===== src/rtl/fifo_pkg.sv =====
// Shared FIFO types and helpers.
//   fifo_addr_w   : pointer width for a given depth
//   fifo_status_t : bundled status flags, reusable by other FIFO variants
package fifo_pkg;

  typedef struct packed {
    logic full;
    logic empty;
    logic almost_full;
    logic almost_empty;
    logic overflow;
    logic underflow;
  } fifo_status_t;

  function automatic int unsigned fifo_addr_w(input int unsigned depth);
    return $clog2(depth);
  endfunction

endpackage


===== src/rtl/fifo_mem_2p.sv =====
// Two-port FIFO storage: synchronous write, asynchronous read. Not reset.
//   clk   : write clock
//   we    : write enable
//   waddr : write address
//   wdata : write data
//   raddr : read address
//   rdata : read data (combinational from raddr)
module fifo_mem_2p
  import fifo_pkg::*;
#(
  parameter int unsigned DATA_WIDTH = 7,
  parameter int unsigned DEPTH      = 16
) (
  input  logic                                clk,
  input  logic                                we,
  input  logic [fifo_addr_w(DEPTH)-1:0]       waddr,
  input  logic [DATA_WIDTH-1:0]               wdata,
  input  logic [fifo_addr_w(DEPTH)-1:0]       raddr,
  output logic [DATA_WIDTH-1:0]               rdata
);

  logic [DATA_WIDTH-1:0] mem [DEPTH];

  always_ff @(posedge clk) begin
    if (we) mem[waddr] <= wdata;
  end

  assign rdata = mem[raddr];

endmodule


===== src/rtl/sync_fifo_param.sv =====
// Single-clock parametrised FIFO with occupancy count, threshold flags,
// overflow/underflow pulses, synchronous flush and optional FWFT read.
//   clk, rst_n     : clock, synchronous active-low reset
//   flush          : synchronous clear of contents (rd_data held)
//   wr_en, wr_data : write request and data
//   rd_en          : read/pop request
//   rd_data        : read data, rd_valid marks it valid
//   full, empty, almost_full, almost_empty : decoded from count
//   count          : occupancy
//   overflow, underflow : one-cycle pulses for rejected write/read
module sync_fifo_param
  import fifo_pkg::*;
#(
  parameter int unsigned DATA_WIDTH    = 7,
  parameter int unsigned DEPTH         = 16,
  parameter int unsigned AFULL_THRESH  = DEPTH - 2,
  parameter int unsigned AEMPTY_THRESH = 2,
  parameter bit          FWFT          = 1'b0
) (
  input  logic                      clk,
  input  logic                      rst_n,
  input  logic                      flush,
  input  logic                      wr_en,
  input  logic [DATA_WIDTH-1:0]     wr_data,
  input  logic                      rd_en,
  output logic [DATA_WIDTH-1:0]     rd_data,
  output logic                      rd_valid,
  output logic                      full,
  output logic                      empty,
  output logic                      almost_full,
  output logic                      almost_empty,
  output logic [$clog2(DEPTH):0]    count,
  output logic                      overflow,
  output logic                      underflow
);

  localparam int unsigned ADDR_W = fifo_addr_w(DEPTH);
  localparam int unsigned CNT_W  = ADDR_W + 1;

  // Parameter legality
  if (DEPTH < 2 || (DEPTH & (DEPTH - 1)) != 0) begin : g_bad_depth
    $error("sync_fifo_param: DEPTH must be a power of two >= 2");
  end
  if (!(AEMPTY_THRESH > 0 && AEMPTY_THRESH < AFULL_THRESH && AFULL_THRESH < DEPTH)) begin : g_bad_thresh
    $error("sync_fifo_param: need 0 < AEMPTY_THRESH < AFULL_THRESH < DEPTH");
  end

  logic [ADDR_W-1:0]     wr_ptr;
  logic [ADDR_W-1:0]     rd_ptr;
  logic [CNT_W-1:0]      count_next;
  logic [DATA_WIDTH-1:0] mem_rdata;
  logic                  wr_acc;
  logic                  rd_acc;
  logic                  mem_we;
  fifo_status_t          status_c;

  // Flags decode from the registered count so they track it in the same cycle
  always_comb begin
    status_c              = '0;
    status_c.full         = (count == CNT_W'(DEPTH));
    status_c.empty        = (count == '0);
    status_c.almost_full  = (count >= CNT_W'(AFULL_THRESH));
    status_c.almost_empty = (count <= CNT_W'(AEMPTY_THRESH));
    status_c.overflow     = overflow;
    status_c.underflow    = underflow;
  end

  assign full         = status_c.full;
  assign empty        = status_c.empty;
  assign almost_full  = status_c.almost_full;
  assign almost_empty = status_c.almost_empty;

  // Acceptance uses pre-edge full/empty: a same-cycle pop never frees room
  // for a write, and a same-cycle push never feeds a read.
  assign wr_acc = wr_en & ~full;
  assign rd_acc = rd_en & ~empty;
  assign mem_we = wr_acc & rst_n & ~flush;

  always_comb begin
    count_next = count;
    case ({wr_acc, rd_acc})
      2'b10:   count_next = count + CNT_W'(1);
      2'b01:   count_next = count - CNT_W'(1);
      default: count_next = count;
    endcase
  end

  // Pointers, occupancy and error pulses; flush clears like reset
  always_ff @(posedge clk) begin
    if (!rst_n || flush) begin
      wr_ptr    <= '0;
      rd_ptr    <= '0;
      count     <= '0;
      overflow  <= 1'b0;
      underflow <= 1'b0;
    end else begin
      if (wr_acc) wr_ptr <= wr_ptr + ADDR_W'(1);
      if (rd_acc) rd_ptr <= rd_ptr + ADDR_W'(1);
      count     <= count_next;
      overflow  <= wr_en & full;
      underflow <= rd_en & empty;
    end
  end

  fifo_mem_2p #(
    .DATA_WIDTH (DATA_WIDTH),
    .DEPTH      (DEPTH)
  ) u_mem (
    .clk   (clk),
    .we    (mem_we),
    .waddr (wr_ptr),
    .wdata (wr_data),
    .raddr (rd_ptr),
    .rdata (mem_rdata)
  );

  // Read port: head word shown directly in FWFT, registered on pop otherwise
  if (FWFT) begin : g_fwft
    assign rd_data  = mem_rdata;
    assign rd_valid = ~status_c.empty;
  end else begin : g_std
    always_ff @(posedge clk) begin
      if (!rst_n) begin
        rd_data  <= '0;
        rd_valid <= 1'b0;
      end else if (flush) begin
        rd_valid <= 1'b0;
      end else begin
        rd_valid <= rd_acc;
        if (rd_acc) rd_data <= mem_rdata;
      end
    end
  end

endmodule


===== config.mk =====
export PLATFORM = ihp-sg13g2
export DESIGN_NAME = sync_fifo_param
export DESIGN_NICKNAME = d
export VERILOG_FILES = /design/src/rtl/fifo_pkg.sv /design/src/rtl/fifo_mem_2p.sv /design/src/rtl/sync_fifo_param.sv
export SDC_FILE = /design/constraint.sdc
export NUM_CORES = 1
export LEC_CHECK = 0
export ABC_AREA = 1
export BUFFER_PORTS_ARGS = -buffer_cell sg13g2_buf_2
export CAP_MARGIN = 5
export CORE_ASPECT_RATIO = 0.6
export CORE_UTILIZATION = 30
export DETAILED_ROUTE_END_ITERATION = 16
export GPL_TIMING_DRIVEN = 0
export PLACE_DENSITY = 0.45
export SLEW_MARGIN = 20
export SYNTH_ARGS = -nofsm -noshare
export SYNTH_HDL_FRONTEND = slang
export SYNTH_SLANG_ARGS = --single-unit

===== constraint.sdc =====
create_clock -name clk -period 1.7 [get_ports clk]
set_clock_uncertainty 0.2 [all_clocks]
set_input_delay 0.34 -clock clk [delete_from_list [all_inputs] [get_ports clk]]
set_output_delay 0.34 -clock clk [all_outputs]
set_load 0.05 [all_outputs]

## Word-level counts from Yosys, hierarchy flattened

Memories as Yosys holds them, arrays and structs flattened. A register that Yosys moved wholly into a read port is not among the register bits.
Index checks and enable logic that the tools add are counted.

| word-level totals | value |
|---|---|
| register bits | 16 |
| memory bits (writable) | 112 |
| output and inout port bits | 19 |
| logic and storage cells | 36 |
| memories | 1 |

Memory list:

| name | words | bits a word | rd ports | clocked after memory_dff | write ports | RTL line | RTL |
|---|---|---|---|---|---|---|---|
| u_mem.mem | 16 | 7 | 1 | 1 | 1 | fifo_mem_2p.sv:22 | `logic [DATA_WIDTH-1:0] mem [DEPTH];` |

| cells by class | value |
|---|---|
| $add $sub $neg | 4 |
| $lt $le $gt $ge | 2 |
| equal/unequal tests | 3 |
| multiplexer cells | 3 |
| bitwise gates (word level) | 10 |
| reduce and logical (&&, ||, !) cells | 7 |

Operators with widths:

| operator | number |
|---|---|
| 5-bit case mux with 2 select lines | 1 |
| 4-bit by 1-bit adder with 4-bit output (second input constant) | 2 |
| 1-bit AND | 6 |
| 5-bit by 1-bit adder with 5-bit output (second input constant) | 1 |
| 5-bit equality test (second input constant) | 1 |
| 5-bit by 4-bit greater-or-equal comparator with 1-bit output (second input constant) | 1 |
| 5-bit by 2-bit <= comparator with 1-bit output (second input constant) | 1 |
| 5-bit zero test | 1 |
| 5-bit by 1-bit subtractor with 5-bit output (second input constant) | 1 |
| 1-bit NOT | 4 |
| 2-bit by 1-bit equality test with 1-bit output (second input constant) | 1 |
| 2-bit equality test (second input constant) | 1 |
| 1-bit zero test | 2 |
| 1-bit two-way mux | 2 |
| 2-bit AND reduction | 1 |
| 2-bit nonzero test | 1 |
| 2-bit OR reduction | 1 |
| 1-bit logical OR | 1 |

## Logic depth before layout (Yosys ltp)

Gate-level depths: netlist of the first run.

| depth | value |
|---|---|
| depth in word-level cells | 7 |
| mapped depth | 11 |

## By module

A second synthesis of the first run with hierarchy kept.

| second synthesis, totals | value |
|---|---|
| cells, all modules | 811 |
| area, all modules | 12448.6 µm² |

By module, submodules not included:

| module | times used | cells an instance | area an instance (µm²) | sequential area each (µm²) |
|---|---|---|---|---|
| fifo_mem_2p | 1 | 677 | 10378.4 | 5486.7 |
| sync_fifo_param | 1 | 134 | 2070.2 | 1126.7 |

## Worst setup path after synthesis of the first run

Ideal clock, no wire load.

| timing path | value |
|---|---|
| path kind | reg-to-reg |
| start | reg count[1] |
| end | reg count[3] |
| library setup time | 0.121 ns |
| arrival | 1.395 ns |
| required time | 1.379 ns |
| slack | -0.015 ns |
| stages on the path, launching flop included | 11 |
| buffers on the path | 0 |
| cell sequence | dfrbpq_1 -> nor2_2 -> nand2_1 -> nor2_1 -> nor2_1 -> nand2_1 -> nand2_1 -> nand2_1 -> nand2_1 -> nand2b_1 -> nor2b_1 |

| between the ends | value |
|---|---|
| word-level cells in the longest chain between the ends | 5 |
| elaborated cells on any way between the ends | 12 |
| classes of those cells | 2 x add/sub; 3 x eq/ne; 1 x mux; 4 x bitwise; 2 x reduce/logical |

Ends and longest elaborated chain:

| what | RTL line | RTL |
|---|---|---|
| from (decl) | sync_fifo_param.sv:32 | `output logic [$clog2(DEPTH):0] count,` |
| from (signal assigned) | sync_fifo_param.sv:99 | `count <= count_next;` |
| 5-bit zero test * | sync_fifo_param.sv:61 | `status_c.empty = (count == '0);` |
| named net empty | sync_fifo_param.sv:29 | `output logic empty,` |
| 1-bit NOT * | sync_fifo_param.sv:76 | `assign rd_acc = rd_en & ~empty;` |
| 1-bit AND * | sync_fifo_param.sv:76 |  |
| 2-bit by 1-bit equality test with 1-bit output or 2-bit equality test (tied branches) | sync_fifo_param.sv:81 | `case ({wr_acc, rd_acc})` |
| 5-bit case mux with 2 select lines or 2-bit nonzero test (tied branches) | -- |  |

The timed path passes the listed nets; every way through them passes the cells marked *.
A chain may end at the register's enable or synchronous reset.

## Final worst setup path of the first run

| timing path | value |
|---|---|
| start | reg count[1] |
| end | out empty |

| between the ends | value |
|---|---|
| word-level cells in the longest chain between the ends | 1 |

Ends and longest elaborated chain:

| what | RTL line |
|---|---|
| 5-bit zero test | sync_fifo_param.sv:61 |
| to (decl) | sync_fifo_param.sv:29 |

Every way passes these cells.

==> results.ini, run 1 <==
[clocking]
insertion_delay_ns=0.37
clkTransAtPathRegs_ns=0.03
cts_buffers=49
clock_sinks=135
cts-root-buf=buf_8
cts_max_path_buffers=3
h-tree-depth=5
cts_tree=built

[cells_and_area]
synthToLayoutAreaGrowth_pct=32.9
fin_nets=1062
n_fill_cell=2453
final_cell_mix=nand2_1, tiehi, dfrbpq_1, o21ai_1, nand3_1
final_common_cell=nand2_1
multiInputGateArea_mm2=0.00445
drive_above_1_share_pct=17.3
register_area_mm2=0.00662
num_antenna_cells=0
post-route-cell-area_mm2=0.0159

[synth]
ys_types=25
syn_avg_cell_area_um2=16.0
synth_cells=749
ys_ff_latch=135
ys_seq_area_share_pct=55.3
yosys_warnings=1
synth_area_mm2=0.0120

[routing]
wl_metal2_mm=13.2
dr.pass1.iters=4
wl_per_cell_um=29.8
viasPerCell=5.40
metal3WireLength_mm=17.2
drt_iter0_drc=238
wl_metal4_um=488
drc_errors=0
antenna_left=0
drt-total-wl_mm=31.4
vias=5701

[timing]
finalSetupViolCount=0
slew_headroom_pct=88.1
slew_viol_final=0
fin_crit_ns=1.65
fanout_violations=1
fmax_mhz=605
whs_ns=0.0636
worst_pin_slew_ns=0.300
finalHoldViolCount=0
period_share_pct=97.2

[setup_path]
end_kind=output port
reg2regPathDepth=10
reg2reg_to=u_mem.mem[12][3]
path_class=reg2out
worstPathRequired_ns=1.16
crit_arrival_ns=1.11
ff2ff_setup_slack_ns=0.09
startpoint_type=flip-flop
r2r-start=count[1]
cp_max_fo=5

[min_path]
min_path_cells=4
hold_start=flush
min_path_type=in2reg
hold_end=overflow

[power_and_ir_drop]
power_density_mw_per_mm2=561
p_leak_nw=1530
peakVddDrop_v=0.0111
total_power_w=0.00892

[run_status]
run_status=finished with violations
violations=max-fanout violations

[floorplan]
die_h_um=190
dieWidth_um=293
num_rows=40
core_mm2=0.0389
dieArea_mm2=0.0555
nWellTaps=0
ios=31
initial_utilization_pct=30.7

[global_routing]
grt_use_metal4_pct=0.108
grt_first_pass_wirelength_mm=45.6
grt.busiest_layer=Metal3
antenna_found_initial=0
track_usage_pct=7.54
grt_pass1_vias=6040
use_metal2_pct=14.1
globalRoutemetal3Util_pct=15.4
grt_max_degree=17
overflow=0

[place]
hpwl_mm=24.0
portBuffers=29
place_area_mm2=0.0135
gp_congestion=0.444

[run]
drv_cap=0

==> Yosys cell counts <==
cell / count / share of area [%]
nor3_2: 2 / 0.27
nand2b_1: 40 / 3.0
nor3_1: 4 / 0.30
nand2_1: 166 / 10
dfrbpq_1: 135 / 55
a21oi_1: 56 / 4.2
nor2_2: 6 / 0.55
buf_8: 11 / 2.2
buf_4: 14 / 1.7
nand2_2: 8 / 0.73
buf_1: 19 / 1.2
nor2b_2: 1 / 0.11
inv_8: 1 / 0.15
inv_2: 2 / 0.12
buf_2: 8 / 0.61
and2_1: 5 / 0.38
nor4_1: 1 / 0.091
nand3_1: 72 / 5.5
inv_1: 38 / 1.7
tiehi: 1 / 0.061
nor2b_1: 2 / 0.15
o21ai_1: 119 / 9.0
a22oi_1: 6 / 0.54
and3_1: 2 / 0.21
nor2_1: 30 / 1.8
==> what timing repair did <==
item / in CTS / in global routing
pin swaps: 11 / 15
hold buffers: 10 / 0
gates resized for setup: 47 / 48
setup buffers: 12 / 23
endpoints found under the setup margin: 104 / 97
gates cloned: 0 / 0
hold endpoints to repair: 16 / 0
==> kinds of logic after synthesis <==
group,Yosys count,synth area share [%]
flip-flops,135,55.3
AND/OR/NAND/NOR,339,23.2
AO/OA/AOI/OAI,181,13.8
buffers and inverters,93,7.63
other,1,0.0607
==> worst max-delay path, cell delays in order (launching register included) <==
cell	delay, ns
dfrbpq_2	0.21
nor2_2	0.11
buf_2	0.12
nand2_2	0.09
nor2_2	0.10
buf_8	0.11
==> area by class of cell <==
class,instances,share of cell area (%)
sequential,135,41.7
timing repair buffer,116,8.14
multi-input combinational,520,28.0
buffer,52,4.77
clock inverter,7,0.240
clock buffer,49,9.46
inverter,41,1.54
tie,135,6.17
==> through the flow <==
step / TNS, ns / std cells / setup WS (ns) / utilization (%)
floorplan: 0 / 883 / 0.0797 / -
finish: 0 / 1055 / 0.0472 / 40.9
detailed placement: -56.60 / 955 / -0.765 / 34.7
global placement: -2.00 / 912 / -0.218 / 33.9
global route: -0.205 / 1055 / -0.0205 / 40.9
CTS: -0.0277 / 1033 / -0.0277 / 39.8
==> layer usage <==
metal | vias up | share of wire, %
Metal1 | 3054 | -
Metal2 | 2557 | 42
Metal3 | 78 | 55
Metal4 | 12 | 1.6
Metal5 | - | 1.7
==> registers in the layout, indices dropped and copies added (netlist names) <==
| name | cells |
|---|---|
| rd_valid | 1 |
| rd_ptr | 4 |
| underflow | 1 |
| overflow | 1 |
| rd_data | 7 |
| u_mem.mem | 112 |
| count | 5 |
| wr_ptr | 4 |
==> where the power goes <==
part           switching, W  internal, W
sequential        0.0000334      0.00442
clock               0.00121      0.00280
combinational      0.000296     0.000153
total               0.00154      0.00737
==> worst max-delay path by stage <==
stage                     startpoint               to  slack [ns]  cells past startpoint
after floorplan             count[1]     almost_empty        0.08                      3
after global placement     rd_ptr[0]       rd_data[5]       -0.22                      9
after detailed placement       rst_n  u_mem.mem[0][3]       -0.77                     13
after CTS                  rd_ptr[1]       rd_data[5]       -0.03                     12
after global routing        count[1]            empty       -0.02                      5
final                       count[1]            empty        0.05                      5
Note: power is estimated with default switching activity, not from simulation.
==> run 2, diff against run 1 <==
Settings changed: CORE_UTILIZATION 30 to 39, PLACE_DENSITY 0.45 to 0.58.
Clock period 1.7 ns to 1.51 ns, I/O delays scaled along.
==> results.ini, run 2 (same netlist as run 1, synthesis figures left out) <==
[routing]
viasPerCell=5.43
wl_per_cell_um=28.4
dr.pass1.iters=4
drt_iter0_drc=289
drc_errors=0
vias=5968
drt-total-wl_mm=31.2
antenna_left=0

[cells_and_area]
reg_top3=u_mem.mem x112, rd_data x7, count x5
drive_above_1_share_pct=22.9
n_fill_cell=1623
final_cell_mix=nand2_1, tiehi, dfrbpq_1, o21ai_1, buf_1
multiInputGateArea_mm2=0.00462
regMostFlops=u_mem.mem
fin_nets=1106
fin_util_pct=57.5
final_common_cell=nand2_1
synthToLayoutAreaGrowth_pct=43.5
num_antenna_cells=0
register_area_mm2=0.00662
post-route-cell-area_mm2=0.0172
largest_register_ffs=112

[global_routing]
grt_first_pass_wirelength_mm=45.2
antenna_found_initial=0
track_usage_pct=9.27
overflow=0
grt_max_degree=17
grt_pass1_vias=6263

[setup_path]
startpoint_type=flip-flop
cp_cell_sequence=buf_4 -> buf_8 -> buf_8 -> buf_8 -> buf_16 -> nand2b_1 -> nand3_1 -> nand3_1 -> nand3_1 -> a21oi_1
worstPathRequired_ns=1.55
reg2regPathDepth=10
cp_max_fo=8
r2r-start=rd_ptr[0]
crit_arrival_ns=1.62
critical_path.slowest_cell=dfrbpq_2
cp_top_family=simple AND/OR/NAND/NOR gates
critical_path.max_stage_delay_ns=0.23
crit_cells=10
crit_start=rd_ptr[0]
crit_buf_inv=5
path_class=reg2reg
end_kind=flip-flop

[run_status]
violations=max-fanout violations, negative setup slack
run_status=finished with violations

[floorplan]
dieArea_mm2=0.0445
core_mm2=0.0298
initial_utilization_pct=40.1
dieWidth_um=261
num_rows=35
nWellTaps=0
ios=31
die_h_um=171

[place]
place_area_mm2=0.0135
hpwl_mm=22.2
gp_congestion=0.456
portBuffers=29

[power_and_ir_drop]
p_leak_nw=924
peakVddDrop_v=0.0175
power_density_mw_per_mm2=587
total_power_w=0.0101

[timing]
fmax_mhz=633
finalHoldViolCount=0
fin_crit_ns=1.58
rsz0062_at_grt=yes
slew_viol_final=0
slew_headroom_pct=87.0
finalSetupViolCount=36
whs_ns=0.0381
setup_ws_ns=-0.0690
fanout_violations=1
worst_pin_slew_ns=0.326
period_share_pct=105

[min_path]
hold_start=flush
min_path_cells=4
min_path_type=in2reg

[clocking]
h-tree-depth=5
cts_max_path_buffers=3
cts_tree=built
cts-root-buf=buf_8
clkTransAtPathRegs_ns=0.03
insertion_delay_ns=0.37
clock_sinks=135
cts_buffers=49

[run]
drv_cap=0

run 2: cell count changes in the layout (fill, tap and decap cells not counted), sizes merged:
cell	delta
buf	+44
run 2: layout make-up:
cell class | count | share of cell area (%)
multi-input cells | 520 | 26.9
flip-flops and latches | 135 | 38.6
tie cells | 135 | 5.71
plain buffers | 48 | 4.56
clock inverters | 7 | 0.222
inverters | 41 | 1.48
repair buffers | 164 | 13.7
clock buffers | 49 | 8.76
run 2: worst paths after layout:
kind	endpoint	slack, ns
setup / recovery	rd_data[6]	-0.07
hold / removal	overflow	0.04
setup reg to reg	rd_data[6]	-0.07
hold reg to reg	u_mem.mem[8][5]	0.08
run 2: worst reg2reg max path, stage delays in order, from the launching register on:
cell and delay [ns]:
dfrbpq_2 0.23, buf_4 0.10, buf_8 0.07, buf_8 0.09, buf_8 0.09, buf_16 0.08
nand2b_1 0.05, nand3_1 0.17, nand3_1 0.12, nand3_1 0.16, a21oi_1 0.09
run 2: metal layers:
layer | vias up | wire length [um] | global-route usage (%)
Metal1 | 3146 | - | -
Metal4 | 4 | 694 | 0.100
Metal2 | 2724 | 13700 | 18.7
Metal5 | - | 28 | 0
Metal3 | 94 | 16700 | 18.2
run 2: timing repair:
item,CTS,global route
pin swaps,21,35
setup buffers,46,43
hold buffers,10,0
gates resized for setup,96,122
endpoints found under the hold margin,18,0
endpoints found under the setup margin,118,121
gates cloned,0,0
run 2: power breakdown:
group | internal, W | switching (W)
sequential | 0.00498 | 0.0000386
combinational | 0.000196 | 0.000341
clock | 0.00315 | 0.00137
run 2: through the flow:
step / cells / setup slack, ns / TNS, ns
6_report: 1099 / -0.0690 / -0.899
5_1_grt: 1099 / -0.186 / -8.37
4_1_cts: 1065 / -0.0351 / -0.0351
3_5_place_dp: 955 / -0.866 / -72.43
3_3_place_gp: 912 / -0.363 / -12.80
2_1_floorplan: 883 / 0.0554 / 0
